## config.mk

```make
export PLATFORM = ihp-sg13g2
export DESIGN_NAME = axis_nibble_packer
export DESIGN_NICKNAME = d
export VERILOG_FILES = /design/src/rtl/axis_nibble_packer.sv
export SDC_FILE = /design/constraint.sdc
export NUM_CORES = 1
export LEC_CHECK = 0
export ABC_AREA = 0
export BUFFER_PORTS_ARGS = -buffer_cell sg13g2_buf_2
export CORE_MARGIN = 20
export CORE_UTILIZATION = 45
export CTS_BUF_LIST = sg13g2_buf_2 sg13g2_buf_4 sg13g2_buf_8
export DETAILED_ROUTE_END_ITERATION = 6
export GPL_ROUTABILITY_DRIVEN = 0
export GPL_TIMING_DRIVEN = 1
export PLACE_DENSITY = 0.68
export SLEW_MARGIN = 20
export SYNTH_ARGS = -nofsm -noshare
export SYNTH_HDL_FRONTEND = slang
export SYNTH_SLANG_ARGS = --single-unit
```

## constraint.sdc

```tcl
create_clock -name clk_i -period 1.8 [get_ports clk_i]
set_clock_uncertainty 0.2 [all_clocks]
set_input_delay 0.45 -clock clk_i [delete_from_list [all_inputs] [get_ports clk_i]]
set_output_delay 0.45 -clock clk_i [all_outputs]
set_load 0.005 [all_outputs]
```

## src/rtl/axis_nibble_packer.sv

```systemverilog
// Packs RATIO consecutive IN_W-bit stream beats into one registered output word.
// Optional feature macro PACKER_LAST_EN: tlast_i flushes a partial word and sets tkeep_o/tlast_o.
module axis_nibble_packer #(
    parameter int IN_W  = 4,
    parameter int RATIO = 4
) (
    input  logic                    clk_i,
    input  logic                    arstn_i,
    input  logic                    tvalid_i,
    output logic                    tready_o,
    input  logic [IN_W-1:0]         tdata_i,
    input  logic                    tlast_i,
    output logic                    tvalid_o,
    input  logic                    tready_i,
    output logic [IN_W*RATIO-1:0]   tdata_o,
    output logic [RATIO-1:0]        tkeep_o,
    output logic                    tlast_o
);
    localparam int OUT_W = IN_W * RATIO;
    localparam int CW    = $clog2(RATIO);

    typedef enum logic {IDLE, ACCUM} state_t;

    state_t           state_q, state_d;
    logic [CW-1:0]    cnt_q, cnt_d;
    logic [OUT_W-1:0] acc_q, acc_d;
    logic             tvalid_q, tvalid_d;
    logic [OUT_W-1:0] tdata_q, tdata_d;
    logic [RATIO-1:0] tkeep_q, tkeep_d;
    logic             tlast_q, tlast_d;

    logic             last_close, closing, in_hs, out_hs, load;
    logic [OUT_W-1:0] merged;
    logic [RATIO-1:0] lane_mask;

`ifdef PACKER_LAST_EN
    assign last_close = tlast_i;
`else
    logic unused_tlast;
    assign last_close   = 1'b0;
    assign unused_tlast = tlast_i;
`endif

    // A closing beat only needs room in the output slot; other beats never stall.
    assign closing  = (cnt_q == CW'(RATIO - 1)) || last_close;
    assign tready_o = arstn_i && (!closing || !tvalid_q || tready_i);
    assign in_hs    = tvalid_i && tready_o;
    assign out_hs   = tvalid_q && tready_i;
    assign load     = in_hs && closing;

    always_comb begin
        merged = (state_q == IDLE) ? '0 : acc_q;
        merged[int'(cnt_q)*IN_W +: IN_W] = tdata_i;
        for (int l = 0; l < RATIO; l++) begin
            lane_mask[l] = (CW'(l) <= cnt_q);
        end
    end

    always_comb begin
        state_d = state_q;
        cnt_d   = cnt_q;
        acc_d   = acc_q;
        if (in_hs) begin
            if (closing) begin
                state_d = IDLE;
                cnt_d   = '0;
                acc_d   = '0;
            end else begin
                state_d = ACCUM;
                cnt_d   = cnt_q + 1'b1;
                acc_d   = merged;
            end
        end
    end

    // Load wins over drain so a back-to-back word keeps tvalid_o high.
    always_comb begin
        tvalid_d = tvalid_q;
        tdata_d  = tdata_q;
        tkeep_d  = tkeep_q;
        tlast_d  = tlast_q;
        if (load) begin
            tvalid_d = 1'b1;
            tdata_d  = merged;
            tkeep_d  = lane_mask;
            tlast_d  = last_close;
        end else if (out_hs) begin
            tvalid_d = 1'b0;
        end
    end

    always_ff @(posedge clk_i or negedge arstn_i) begin
        if (!arstn_i) begin
            state_q  <= IDLE;
            cnt_q    <= '0;
            acc_q    <= '0;
            tvalid_q <= 1'b0;
            tdata_q  <= '0;
            tkeep_q  <= '0;
            tlast_q  <= 1'b0;
        end else begin
            state_q  <= state_d;
            cnt_q    <= cnt_d;
            acc_q    <= acc_d;
            tvalid_q <= tvalid_d;
            tdata_q  <= tdata_d;
            tkeep_q  <= tkeep_d;
            tlast_q  <= tlast_d;
        end
    end

    assign tvalid_o = tvalid_q;
    assign tdata_o  = tdata_q;
    assign tkeep_o  = tkeep_q;
    assign tlast_o  = tlast_q;
endmodule

```

==> summary.md, run 1 <==
Die outline width: 123.7 um. Max-cap violations in this run came to 0. In this run the vertical extent of the chip is 123.7 um.

Setup slack on the worst reg-to-reg path comes out at 0.41 ns. The final count of hold timing violations is 0, and the buffer levels on the longest clock path is 2. The peak ir drop on the vdd network was 3.484 mV; the transition time at the pin with the least slew margin was 0.3697 ns. The final period utilization came out at 0.8808. The leakage power was 211.9 nW; the initial core utilization was 0.4759. The Metal4 capacity usage during global routing came out at 0.0006079.

Across the placement rows, the number of tap cells is 0. Critical path's top delay family: buffers and inverters. Tracing the worst setup path back leads to its startpoint at arstn_i. Mean area per synthesized cell: 20.62 sq um. Hold repair after CTS inserted 0 buffers. The fraction of final layout cells sized beyond drive strength 1 came out at 0.2200. The core area was 0.006630 sq mm.

The tools report the capturing element type of the critical path as an output pin. The buffer and inverter count on the worst path is 4. The Metal2 track utilization from global routing was 0.1188. The number of instances in the synthesized netlist was 153. The run gives 0 as the number of diodes added for antenna fixing. In this run the critical register-to-register path is launched from cnt_q[1]. The area fraction of the dominant cell type after synthesis was 0.5589. For this design the ratio of total power to cell area is 791.0 mW/mm^2. For this run, the slowest stage of the critical path takes 0.19 ns. Setup repair after global routing left no endpoint under its margin. The total iterations of the first detailed-routing run was 4; the initial detailed-routing violation count was 43. Summed over all failing endpoints, the final setup total negative slack is 0 ns. The final antenna-violating net count is 0. The routed design could run at a clock period as short as 1.585 ns. The number of max-fanout violations in the final report is 0. Once the clock tree was built, the resizer swapped 0 gates to a different size. The tools report the final net count as 207. The layout-stage area growth over the synthesis result came out at 10.93%. After clock tree synthesis, the clock-pin slew on the worst setup and hold paths is 0.04 ns. Critical path startpoint category: a primary input. The final core area utilization was 0.5279.

Relative slew slack: 0.8526. The number of cells on the worst reg-to-reg path is 5. The via count of the first global-routing pass is 1325. The logs give 0.003348 sq mm for the cell area reported after detailed placement and 3 for the H-tree depth. The number of logic stages on the critical path including buffering is 5.

By area the synthesized netlist is led by dfrbpq_1 56%, mux2_1 16%, and2_1 4.0%, nand3_1 3.5%, o21ai_1 3.5%. The run gives 0.07882 as the global routing usage on Metal3. The run gives 32 as the boundary pin count. The die covers 0.01531 sq mm. The worst path arrival time is 0.94 ns, and the clock net sink count is 36.

Summing over every cut layer, the via total after detailed routing is 1181. The mapped netlist covers 0.003155 sq mm. The number of port buffers is 29. For this block, the routed nets add up to 5.009 mm of wire.

The tools report the initial antenna violation count as 0. Summed over all nets, the half-perimeter wirelength after detailed placement is 3.779 mm. The critical path goes through buf_2, buf_1, inv_1, a21oi_1, buf_2.

The logs give 0.04831 for the global-route total usage across every layer and 162 for the post-synth net total. The critical path is of the primary input to output pin type. The total of warnings raised by yosys is 1, and the count of different cell masters after synthesis is 23. The most critical setup path has its endpoint at tready_o. Metal2 is the most crowded layer. The number of fill cells in the layout came out at 378. The tree is rooted in a buf_4. The number of setup buffers added after CTS is 0. The class of the most critical hold timing path was register to register. Timing would allow up to 0.6307 GHz. Setup violations remaining at the end of the flow were counted as 0. The flop and latch count out of synthesis came out at 36. The logs give 8.143 mm for the first-pass GRT wire length and 0.23 ns for the insertion delay of the later-clocked pin in the worst-skew pair. Dividing the detail-routed via count by the number of cells gives 5.905.

The number of DRC violations after detailed routing was 0; the largest net degree at the start of global routing was 9. The largest fanout of any net on the critical path came out at 8. After floorplanning, the core was divided into 21 placement rows.

The worst register-to-register path ends at tdata_o[7]. For this run the aggregate overflow at the end of global routing stands at 0. For the worst setup path, the data required time is 1.15 ns. Buffers inserted during clock tree synthesis total 9.

Counting stages on the worst path, the most repeated cell is buf_2. The run finished with clean final reports. The count of final max-slew check failures was 0; the final standard cell area without fillers was 0.003500 sq mm. TritonCTS built the clock tree. The slowest stage of the critical path is the buf_1 cell. The share of the yosys chip area belonging to registers was 0.5589; the routed length per instance was 25.05 um. The biggest area contributor in the post-synthesis netlist is dfrbpq_1.
## synthesized netlist by cell type
| library cell | count |
|---|---|
| tielo | 1 |
| xnor2_1 | 1 |
| a221oi_1 | 3 |
| buf_1 | 4 |
| buf_8 | 2 |
| dfrbpq_1 | 36 |
| buf_2 | 1 |
| nor2b_1 | 2 |
| mux2_1 | 28 |
| buf_16 | 2 |
| nor2b_2 | 1 |
| or2_1 | 5 |
| inv_1 | 16 |
| xor2_1 | 1 |
| nand3_1 | 12 |
| a21oi_1 | 4 |
| nor2_1 | 2 |
| nand2_2 | 2 |
| nor3_2 | 1 |
| o21ai_1 | 12 |
| a21o_1 | 1 |
| and2_1 | 14 |
| nand2b_1 | 2 |
## layout make-up
type / count / area (sq um) / area share
tie cells: 1 / 7.258 / 0.002074
repair buffers: 43 / 368.3 / 0.1052
inverters: 16 / 87.09 / 0.02488
clock inverters: 4 / 21.77 / 0.006221
multi-input cells: 91 / 1121 / 0.3204
clock buffers: 9 / 130.6 / 0.03733
flip-flops and latches: 36 / 1764 / 0.5039
## metrics by stage
stage	total power [mW]	worst slack (ns)	hold slack, ns	std cells
2_1_floorplan	2.249	0.4499	0.07520	153
3_3_place_gp	2.381	0.2253	0.08716	187
3_5_place_dp	2.412	0.2097	0.08808	187
4_1_cts	2.792	0.2097	0.1032	200
5_1_grt	2.922	0.1613	0.1173	200
6_report	2.768	0.2146	0.1016	200
## worst min-delay path by stage
stage | from | to | slack [ns] | cells past startpoint
3_3_place_gp | acc_q[7] | acc_q[7] | 0.09 | 2
3_5_place_dp | acc_q[1] | acc_q[1] | 0.09 | 2
2_1_floorplan | acc_q[0] | acc_q[0] | 0.08 | 2
5_1_grt | acc_q[9] | acc_q[9] | 0.12 | 2
6_report | acc_q[2] | acc_q[2] | 0.10 | 2
4_1_cts | acc_q[2] | acc_q[2] | 0.10 | 2
## state kept, by name (all words and copies together), names as in the netlist
signal    count
tdata_o      16
acc_q        12
tkeep_o       4
cnt_q         2
state_q       1
tvalid_o      1
## per-layer routing
metal	up-vias	routed length (um)
Metal1	633	-
Metal3	25	2391
Metal4	0	102
Metal5	-	0
Metal2	523	2515
## power breakdown
group | switching, mW | internal, mW
Sequential | 0.117 | 1.52
Clock | 0.191 | 0.190
Combinational | 0.312 | 0.437
Total | 0.620 | 2.15
## cell usage in the layout (no fill, tap or decap)
master	synthesis	routed
dfrbpq_1	36	36
buf_2	1	31
mux2_1	28	28
inv_1	16	20
and2_1	14	14
nand3_1	12	12
o21ai_1	12	12
buf_1	4	12
buf_4	0	9
or2_1	5	5
a21oi_1	4	4
a221oi_1	3	3
nand2_2	2	2
nand2b_1	2	2
nor2_1	2	2
nor2b_1	2	2
nor2b_2	1	1
nor3_2	1	1
xnor2_1	1	1
a21o_1	1	1
xor2_1	1	1
tielo	1	1
## worst register-to-register path: stages (launching register included)
cell      delay, ns
dfrbpq_1       0.24
buf_1          0.15
nand2_2        0.07
nor3_2         0.19
buf_1          0.22
mux2_1         0.20
## logic make-up after synthesis
kind of cell | count (synthesis) | synth area share
and+or+nand+nor | 41 | 0.1213
xor gates and xnor gates | 2 | 0.009201
buffers and inverters | 25 | 0.08338
muxes | 28 | 0.1610
other | 1 | 0.002300
DFF | 36 | 0.5589
AOI/OAI and AO/OA | 20 | 0.06383
Note: power is estimated with default switching activity, not from simulation.
==> run 2: changes to the inputs <==
--- a/config.mk
+++ b/config.mk
@@ -7,13 +7,16 @@
 export LEC_CHECK = 0
 export ABC_AREA = 0
 export BUFFER_PORTS_ARGS = -buffer_cell sg13g2_buf_2
+export CELL_PAD_IN_SITES_DETAIL_PLACEMENT = 2
+export CELL_PAD_IN_SITES_GLOBAL_PLACEMENT = 2
 export CORE_MARGIN = 20
-export CORE_UTILIZATION = 45
+export CORE_UTILIZATION = 43
 export CTS_BUF_LIST = sg13g2_buf_2 sg13g2_buf_4 sg13g2_buf_8
 export DETAILED_ROUTE_END_ITERATION = 6
 export GPL_ROUTABILITY_DRIVEN = 0
 export GPL_TIMING_DRIVEN = 1
-export PLACE_DENSITY = 0.68
+export MAX_ROUTING_LAYER = Metal4
+export PLACE_DENSITY_LB_ADDON = 0.1
 export SLEW_MARGIN = 20
 export SYNTH_ARGS = -nofsm -noshare
 export SYNTH_HDL_FRONTEND = slang
==> run 2 against run 1 <==
Compared with the run above: via count is 0.68% lower; fmax is 5.1% higher; worst hold slack worse by 0.0019 ns; clock power is 2% lower; register-to-register slack worse by 0.05 ns; non-clock buffer count is 1 higher; worst setup slack better by 0.077 ns; final area is 0.16% higher; routed wire length is 15% higher; sequential cell count stayed put.
==> summary.md, run 2 (synthesis results as in run 1) <==
Boundary pin count: 32 (unchanged). Most common cell after layout, fill and taps aside: dfrbpq_1. The run gives 0.5169 (-0.01106) as the final core area utilization. Maximum clock frequency: 0.6630 GHz (+5.1%). Number of port buffers: 29 (unchanged).

The run gives 36 (unchanged) as the clock net sink count. The worst setup path is of the register to output pin kind. The clock-pin slew of the registers on the worst-case setup and hold paths was 0.04 ns (about the same). Depth of the worst register-to-register path: 5 (unchanged). The tools report the worst setup slack for register-to-register paths as 0.36 ns (-0.05 ns). Shortest period the worst path allows: 1.508 ns (-0.07707 ns). The hold-fix buffer count after cts was 0 (unchanged); the final antenna-violating net count was 0 (unchanged).

The number of placed cells counting well taps is 188 (+0.53%), and the fraction of final layout cells sized beyond drive strength 1 is 0.2139 (-0.006070). For the relative slew slack, the log shows 0.8338 (-0.01876). The insertion delay of the later-clocked pin in the worst-skew pair came out at 0.22 ns (about the same).

The number of DRC violations after detailed routing was 0 (unchanged). The buffer levels on the longest clock path was 2 (unchanged); the flip-flop count of the largest register after layout was 16 (unchanged). The run gives 0 (unchanged) as the well tap count. The sink of the worst hold path was acc_q[4]. The post-CTS setup buffer count is 0 (unchanged). Final count of hold timing violations: 0 (unchanged). The power per unit of standard cell area was 792.9 mW/mm^2 (+0.25%); the number of fill cells in the layout was 409 (+8.2%). The peak ir drop on the vdd network is 6.123 mV (+76%), and the detailed-route wire length is 5.763 mm (+15%). The number of diodes added for antenna fixing is 0 (unchanged). The final net count is 208 (+0.48%).

The logs give 1330 (+0.38%) for the via count of the first global-routing pass and 3 (unchanged) for the H-tree depth. The run gives 4.353 mm (+15%) as the HPWL after detailed placement. Layout-stage area growth over the synthesis result: 11.10%. The detailed-route via count came out at 1173 (-0.68%). TritonCTS built the clock tree. The vertical die dimension works out to 125.7 um (+1.6%). The startpoint identified for the worst hold timing path is acc_q[4]. The die outline width works out to 125.7 um (+1.6%). The run finished with clean final reports.

The min-delay analysis places its worst path in the category register to register. Final critical-path setup slack: 0.2917 ns (+0.07707 ns). The leakage power came out at 220.2 nW (+3.9%).

Register cell area after layout: 0.001764 sq mm (unchanged). Setup repair after global routing left no endpoint under its margin. The logs give 0 (unchanged) for the count of instances resized after the clock tree is built and 0.003353 sq mm (+0.16%) for the cell area reported after detailed placement. The run gives 0 ns (unchanged) as the final setup TNS. The worst register-to-register path ends at tdata_o[10]. The run gives 9 (unchanged) as the clock buffer count from CTS.

The initial core utilization was 0.4652 (-0.01069); the number of setup violations in the final report was 0 (unchanged). The share of power burned in combinational logic was 0.278 (+0.007); the largest fanout of any net on the critical path was 8 (unchanged). The largest net degree at the start of global routing was 9 (unchanged).

The logs give 0.86 ns (-0.08 ns) for the worst path arrival time and 21 (unchanged) for the placement row count. The relative contribution of sequential cells to total power was 0.587 (-0.005). The total iterations of the first detailed-routing run was 4 (unchanged).

The run gives 0 (unchanged) as the remaining global-route overflow. Max capacitance violation total: 0 (unchanged). The clock group share of total power was 0.135 (-0.003); the area of the die was 0.01579 sq mm (+3.1%). The worst register-to-register path begins at cnt_q[1].

Vias per cell: 5.836 (-1.2%). Capturing element type of the critical path: an output pin. The core area is 0.006782 sq mm (+2.3%), and the initial antenna violation count is 0 (unchanged). The run gives 9.036 mm (+11%) as the first-pass GRT wire length. The switching portion of total power is 0.2271 (+0.002942), and the required time of the critical path is 1.15 ns (about the same). The count of final max-slew check failures is 0 (unchanged). In this run the clock root is driven by a buf_4. In the layout the commonest cells are 36 x dfrbpq_1, 30 x buf_2, 28 x mux2_1. For the internal power component, the log shows 2.148 mW (about the same).

The worst hold path cell count was 2 (unchanged). The critical path startpoint category is a register. The pre-CTS setup slack came out at 0.1435 ns (-0.06616 ns). Switching component of the power: 0.6312 mW (+1.7%).

The final period utilization was 0.8380 (-0.04282). The number of max-fanout violations in the final report is 0 (unchanged). The initial detailed-routing violation count came out at 51 (+19%). The routed length per instance works out to 28.67 um (+14%). The global-route total usage across every layer is 0.07399 (+0.02568). The total area of multi-input combinational cells was 0.001121 sq mm (unchanged); the transition time at the pin with the least slew margin was 0.4167 ns (+0.04704 ns).

The run gives 0.003505 sq mm (+0.16%) as the final standard cell area without fillers. The post-layout instance count excluding filler cells is 201 (+0.50%).
==> run 2: cell count changes in the layout (fill, tap and decap cells not counted), sizes merged <==
cell,before,now
buf,52,53
==> run 2: how the worst max path moves through the flow <==
stage / from / to / slack (ns)
4_1_cts: cnt_q[1] / tready_o / 0.29
5_1_grt: cnt_q[0] / tready_o / 0.24
3_5_place_dp: arstn_i / tdata_o[11] / 0.14
2_1_floorplan: tvalid_i / tdata_o[4] / 0.45
3_3_place_gp: arstn_i / tdata_o[11] / 0.18
6_report: cnt_q[1] / tready_o / 0.29
==> run 2: metal layers <==
layer	vias to the layer above	wire length, um	GRT usage
Metal1	632	-	-
Metal2	531	3229	0.1368
Metal3	10	2500	0.08249
Metal4	0	33	0
Metal5	-	0	-
==> run 2: cell type report <==
cell class	count	area share
Inverter	16	0.02484
Tie cell	1	0.002070
Timing Repair Buffer	44	0.1066
Clock buffer	9	0.03727
Multi-Input combinational cell	91	0.3199
Clock inverter	4	0.006211
Sequential cell	36	0.5031
==> run 2: worst max-delay path: stages (launching register included) <==
cell,delay (ns)
dfrbpq_1,0.27
and2_1,0.19
a21oi_1,0.08
buf_2,0.09
==> run 2: stage by stage <==
stage / hold slack (ns) / power [mW]
floorplan: 0.07520 / 2.249
global placement: 0.08716 / 2.396
detailed placement: 0.09128 / 2.432
CTS: 0.1043 / 2.817
global route: 0.1200 / 2.932
finish: 0.09978 / 2.780
==> run 2: power groups by stage <==
stage	clock, mW	sequential (mW)	combinational (mW)
after floorplan	0	1.62	0.628
after global placement	0	1.64	0.757
after detailed placement	0	1.65	0.781
after CTS	0.390	1.64	0.788
after global routing	0.420	1.66	0.853
final	0.375	1.63	0.773
